**config.mk**
```make
export PLATFORM = ihp-sg13g2
export DESIGN_NAME = vga_rgb_pipe
export DESIGN_NICKNAME = d
export VERILOG_FILES = /design/src/rtl/vga_rgb_pipe.sv
export SDC_FILE = /design/constraint.sdc
export NUM_CORES = 1
export LEC_CHECK = 0
export CORE_MARGIN = 20
export CORE_UTILIZATION = 55
export CTS_BUF_LIST = sg13g2_buf_16
export CTS_CLUSTER_DIAMETER = 120
export DETAILED_ROUTE_END_ITERATION = 8
export DONT_BUFFER_PORTS = 1
export GPL_TIMING_DRIVEN = 0
export HOLD_SLACK_MARGIN = 0.03
export PLACE_DENSITY = 0.74
export REMOVE_ABC_BUFFERS = 1
export SKIP_CTS_REPAIR_TIMING = 1
export SKIP_LAST_GASP = 1
export SLEW_MARGIN = 20
export SYNTH_ARGS = -nofsm -noshare
export SYNTH_HDL_FRONTEND = slang
export SYNTH_SLANG_ARGS = --single-unit
```
**constraint.sdc**
```tcl
create_clock -name clk -period 2.86 [get_ports clk]
set_input_delay 0.143 -clock clk [delete_from_list [all_inputs] [get_ports clk]]
set_output_delay 0.143 -clock clk [all_outputs]
set_load 0.05 [all_outputs]
```
**src/rtl/vga_rgb_pipe.sv**
```systemverilog
// Pipelined VGA pixel colour generator: writable palette, test patterns,
// frame-synchronous blink and hardware blanking with a fixed 2-pixel latency.
module vga_rgb_pipe #(
    parameter int RGB_W        = 8,
    parameter int IDX_W        = 2,
    parameter int H_ACTIVE     = 640,
    parameter int V_ACTIVE     = 480,
    parameter int BLINK_FRAMES = 30
) (
    input  logic             clk,
    input  logic             rst,
    input  logic             pxl_en,
    input  logic             video_on,
    input  logic [9:0]       Hcount,
    input  logic [9:0]       Vcount,
    input  logic [IDX_W-1:0] pxl_idx,
    input  logic [1:0]       mode,
    input  logic             blink_en,
    input  logic             pal_we,
    input  logic [IDX_W-1:0] pal_addr,
    input  logic [RGB_W-1:0] pal_wdata,
    output logic [RGB_W-1:0] rgb,
    output logic             rgb_valid,
    output logic             blink_phase
);

    localparam int PAL_N = 1 << IDX_W;
    localparam int FC_W  = $clog2(BLINK_FRAMES + 1);

    localparam logic [9:0]      H_LIM   = 10'(H_ACTIVE);
    localparam logic [9:0]      V_LIM   = 10'(V_ACTIVE);
    localparam logic [FC_W-1:0] FC_LAST = FC_W'(BLINK_FRAMES - 1);

    typedef enum logic [1:0] {
        MODE_PAL  = 2'b00,
        MODE_BARS = 2'b01,
        MODE_GRID = 2'b10,
        MODE_INV  = 2'b11
    } mode_t;

    logic [RGB_W-1:0] pal [PAL_N];

    logic [FC_W-1:0]  frame_cnt;
    logic             frame_start;

    // Stage-1 state; active_s1 is the inverse of the blank flag so that the
    // all-zero reset value reads as "blank" and the first output stays invalid.
    logic             active_s1;
    mode_t            mode_s1;
    logic [IDX_W-1:0] sel_s1;
    logic             grid_s1;

    logic             blank_d;
    logic [IDX_W-1:0] sel_bar;
    logic [IDX_W-1:0] sel_d;
    logic             grid_d;
    logic [RGB_W-1:0] rgb_d;

    // Palette: written on any clk, independent of the pixel enable.
    // NOTE: the palette is a handful of flops, so it is reset to its defaults
    // with the rest of the state; a RAM-based palette could not be.
    always_ff @(posedge clk or posedge rst) begin
        if (rst) begin
            for (int i = 0; i < PAL_N; i++) begin
                pal[i] <= (i == 0) ? '0 : '1;
            end
        end else if (pal_we) begin
            pal[pal_addr] <= pal_wdata;
        end
    end

    // 128-pixel colour bars: Hcount[9:7] fitted to the palette index width.
    generate
        if (IDX_W >= 3) begin : g_bar_ext
            assign sel_bar = IDX_W'(Hcount[9:7]);
        end else begin : g_bar_trunc
            assign sel_bar = Hcount[7 +: IDX_W];
        end
    endgenerate

    // NOTE: every output of a combinational block gets a default first so
    // that no path leaves it unassigned and a latch is inferred.
    always_comb begin
        blank_d = ~video_on | (Hcount >= H_LIM) | (Vcount >= V_LIM);
        grid_d  = (Hcount[4:0] == 5'd0) || (Vcount[4:0] == 5'd0);
        sel_d   = pxl_idx;
        case (mode_t'(mode))
            MODE_BARS: sel_d = sel_bar;
            MODE_GRID: sel_d = '0;
            default: begin
                if (blink_en && blink_phase) begin
                    sel_d = '0;
                end
            end
        endcase
    end

    // NOTE: sequential state uses non-blocking assignments so every register
    // samples the pre-edge values, independent of statement order.
    always_ff @(posedge clk or posedge rst) begin
        if (rst) begin
            active_s1 <= 1'b0;
            mode_s1   <= MODE_PAL;
            sel_s1    <= '0;
            grid_s1   <= 1'b0;
        end else if (pxl_en) begin
            active_s1 <= ~blank_d;
            mode_s1   <= mode_t'(mode);
            sel_s1    <= sel_d;
            grid_s1   <= grid_d;
        end
    end

    always_comb begin
        rgb_d = '0;
        if (active_s1) begin
            case (mode_s1)
                MODE_PAL,
                MODE_BARS: rgb_d = pal[sel_s1];
                MODE_GRID: rgb_d = grid_s1 ? '1 : '0;
                MODE_INV:  rgb_d = ~pal[sel_s1];
                default:   rgb_d = '0;
            endcase
        end
    end

    // Palette read and write share an edge, so a same-cycle write is seen
    // only by the next capture.
    always_ff @(posedge clk or posedge rst) begin
        if (rst) begin
            rgb       <= '0;
            rgb_valid <= 1'b0;
        end else if (pxl_en) begin
            rgb       <= rgb_d;
            rgb_valid <= active_s1;
        end
    end

    assign frame_start = pxl_en && (Hcount == 10'd0) && (Vcount == 10'd0);

    // The (0,0) pixel is captured on the same edge, so it sees the old phase.
    always_ff @(posedge clk or posedge rst) begin
        if (rst) begin
            frame_cnt   <= '0;
            blink_phase <= 1'b0;
        end else if (frame_start) begin
            if (frame_cnt == FC_LAST) begin
                frame_cnt   <= '0;
                blink_phase <= ~blink_phase;
            end else begin
                frame_cnt <= frame_cnt + 1'b1;
            end
        end
    end

endmodule

```
==> run_results.csv <==
group,metric,value,unit
status,status,"complete, no violations",
setup_path,r2r_slack,1610,ps
yosys,ys_top_cells_by_area,"dfrbpq_1 (57%), o21ai_1 (9.1%), mux4_1 (6.7%)",
finish,area_growth,10.6,%
timing,finalSetupTns,0,ps
floorplan,initial_core_util,57.9,%
power,irDropWorstVdd,1960,uV
global_route,grt_overflow,0,
global_route,grt_pass1_wl,12600,um
timing,clock_skew,2.04,ps
placement,hpwl,5920,um
drt,route.metal3.wl,3450,um
yosys,synth-seq-cells,53,
setup_path,crit_arrival,1280,ps
drt,top_layer,"Metal5",
global_route,grt_pass1_vias,1885,
drt,drt_iter0_drc,72,
yosys,synth.most_common_cell,"dfrbpq_1",
setup_path,endpoint_kind,"flop",
timing,report.final.hold_viol_count,0,
floorplan,die-area,17200,um^2
timing,setup_viol,0,
setup_path,reg2reg_from,"sel_s1[0]",
global_route,antenna_found_initial,0,
timing,fmax,0.801,GHz
timing,period_needed,1250,ps
cts,clkSlewWorstSetupHoldPaths,20,ps
setup_path,timing.rr.end,"rgb[0]",
min_path,hold_path.class,"in2reg",
cts,htree_levels,3,
yosys,synth.avg_cell_area,18.7,um^2
power,leakage,0.210,uW
drt,drc,0,
timing,timing.final.crit_share,43.6,%
yosys,syn_area,4570,um^2
power,cellPowerDensity,390,nW/um^2
floorplan,tap-cell-count,0,
drt,ant_nets,0,
timing,drv_fanout,0,
yosys,synth_commonest_cells,"dfrbpq_1 (53), o21ai_1 (46), nand2_1 (38), inv_1 (15), buf_1 (14)",
setup_path,start_kind,"flop",
finish,fin_nets,303,
setup_path,crit_required,2890,ps
drt,via_per_inst,6.86,
placement,io_buffers,0,
finish,multi_input_area,1790,um^2
min_path,hp-start,"pxl_en",
finish,antennaDiodeCount,0,
floorplan,die_h,131,um
yosys,synth.yosys.seq_area_share,56.8,%
timing,maxSlewHeadroom,84.1,%
setup_path,rr_worst_depth,4,
placement,routabilityCongestion,0.481,
job,cap_viol_max_count,0,
setup_path,path_max_fanout,8,
power,total_power,1970,uW
setup_path,endpoint,"rgb[0]",
finish,drive_gt1_share,3.79,%
drt,drt-total-wl,7900,um
yosys,yosysTopAreaCell,"dfrbpq_1",
drt,drt_pre_antenna_iters,4,
floorplan,ios,50,
global_route,gr-usage-all-layers,6.65,%
cts,cts_buffers,9,
yosys,yosys_warnings,1,
cts,cts_buffer_depth,2,
floorplan,fp-row-count,23,
yosys,ys.flop_type,"dfrbpq_1",
yosys,synth_cell_types,25,
global_route,grt_max_degree,23,
drt,drt-metal2-wl,4340,um
timing,final_max_slew_viol_count,0,
cts,ctsRootBufferMaster,"buf_16",
timing,tightest_slew,398,ps
yosys,synth_top_cell_area_share,56.8,%
yosys,synth_cells,244,
drt,vias,1811,
finish,fill_cells,379,
setup_path,crit_start,"sel_s1[0]",
drt,post_drt_wl_per_cell,29.9,um
finish,seqCellArea,2600,um^2
floorplan,die_w,131,um
setup_path,crit_type,"reg2reg",
floorplan,core,7890,um^2
drt,route.metal4.wl,102,um
timing,rsz0062_at_grt,"false",
cts,cts.sinks,53,
cts,clock_latency,160,ps
cts,tritoncts,"done",
[critical path, cell delays in order, from the launching register on]
cell and delay (ps):
dfrbpq_1 210, buf_1 310, mux4_1 350, a21o_1 140
o21ai_1 90
[cell families (layout without fill, tap and decap cells)]
kind of cell | after synthesis | in the layout | synth area share (%)
muxes | 14 | 14 | 9.05
AOI/OAI and AO/OA | 67 | 67 | 14.0
DFF | 53 | 53 | 56.8
xor gates and xnor gates | 3 | 3 | 0.953
buffers and inverters | 29 | 49 | 4.01
and+or+nand+nor | 78 | 78 | 15.2
[state kept, by name (all words and copies together) (netlist names)]
name         flops
pal             32
rgb              8
frame_cnt        5
mode_s1          2
sel_s1           2
active_s1        1
blink_phase      1
grid_s1          1
rgb_valid        1
[worst min path at each step]
stage	endpoint	depth (start not counted)
2_1_floorplan	sel_s1[0]	1
3_3_place_gp	pal[9]	1
3_5_place_dp	pal[1]	1
4_1_cts	pal[15]	1
5_1_grt	pal[15]	1
6_report	sel_s1[1]	1
[stage by stage]
| stage | instance area (um^2) | hold WS [ps] | setup WS, ps | cells | util [%] |
|---|---|---|---|---|---|
| final | 5050 | 54.6 | 1610 | 264 | 64.1 |
| after CTS | 5050 | 50.0 | 1610 | 264 | 64.1 |
| after detailed placement | 4630 | 228 | 1630 | 252 | 58.7 |
| after global placement | 4470 | 227 | 1260 | 230 | 56.7 |
| after floorplan | 4470 | 215 | 1580 | 230 | - |
| after global routing | 5050 | 47.0 | 1560 | 264 | 64.1 |
[area by class of cell]
cell class	count	share of cell area, %
flip-flops and latches	53	51.4
multi-input cells	162	35.4
clock buffers	9	8.08
repair buffers	22	3.16
inverters	15	1.62
clock inverters	3	0.323
[placed cells by master (no fill, tap or decap)]
cell type  count
buf_1         22
and4_1         2
or2_1          1
nor4_2         1
mux2_1         6
xnor2_1        2
a21o_1         8
nand2b_1      10
nand2_1       38
dfrbpq_1      53
buf_16         9
nor4_1         2
nor2b_1        4
inv_1         18
and3_1         1
o21ai_1       46
nand3_1        3
nand4_1        5
nor2_1         4
xor2_1         1
or4_1          2
a22oi_1        2
a21oi_1       11
nand3b_1       3
nor3_1         2
mux4_1         8
[per-layer routing]
metal | vias up | global-route usage, %
Metal5 | - | 0
Metal2 | 830 | 17.4
Metal3 | 30 | 10.1
Metal4 | 2 | 0
Metal1 | 949 | -
[report_power, final]
group / internal [uW] / switching (uW)
registers: 1110 / 42.0
clock network: 460 / 209
logic: 69.0 / 77.3
Note: power is estimated with default switching activity, not from simulation.
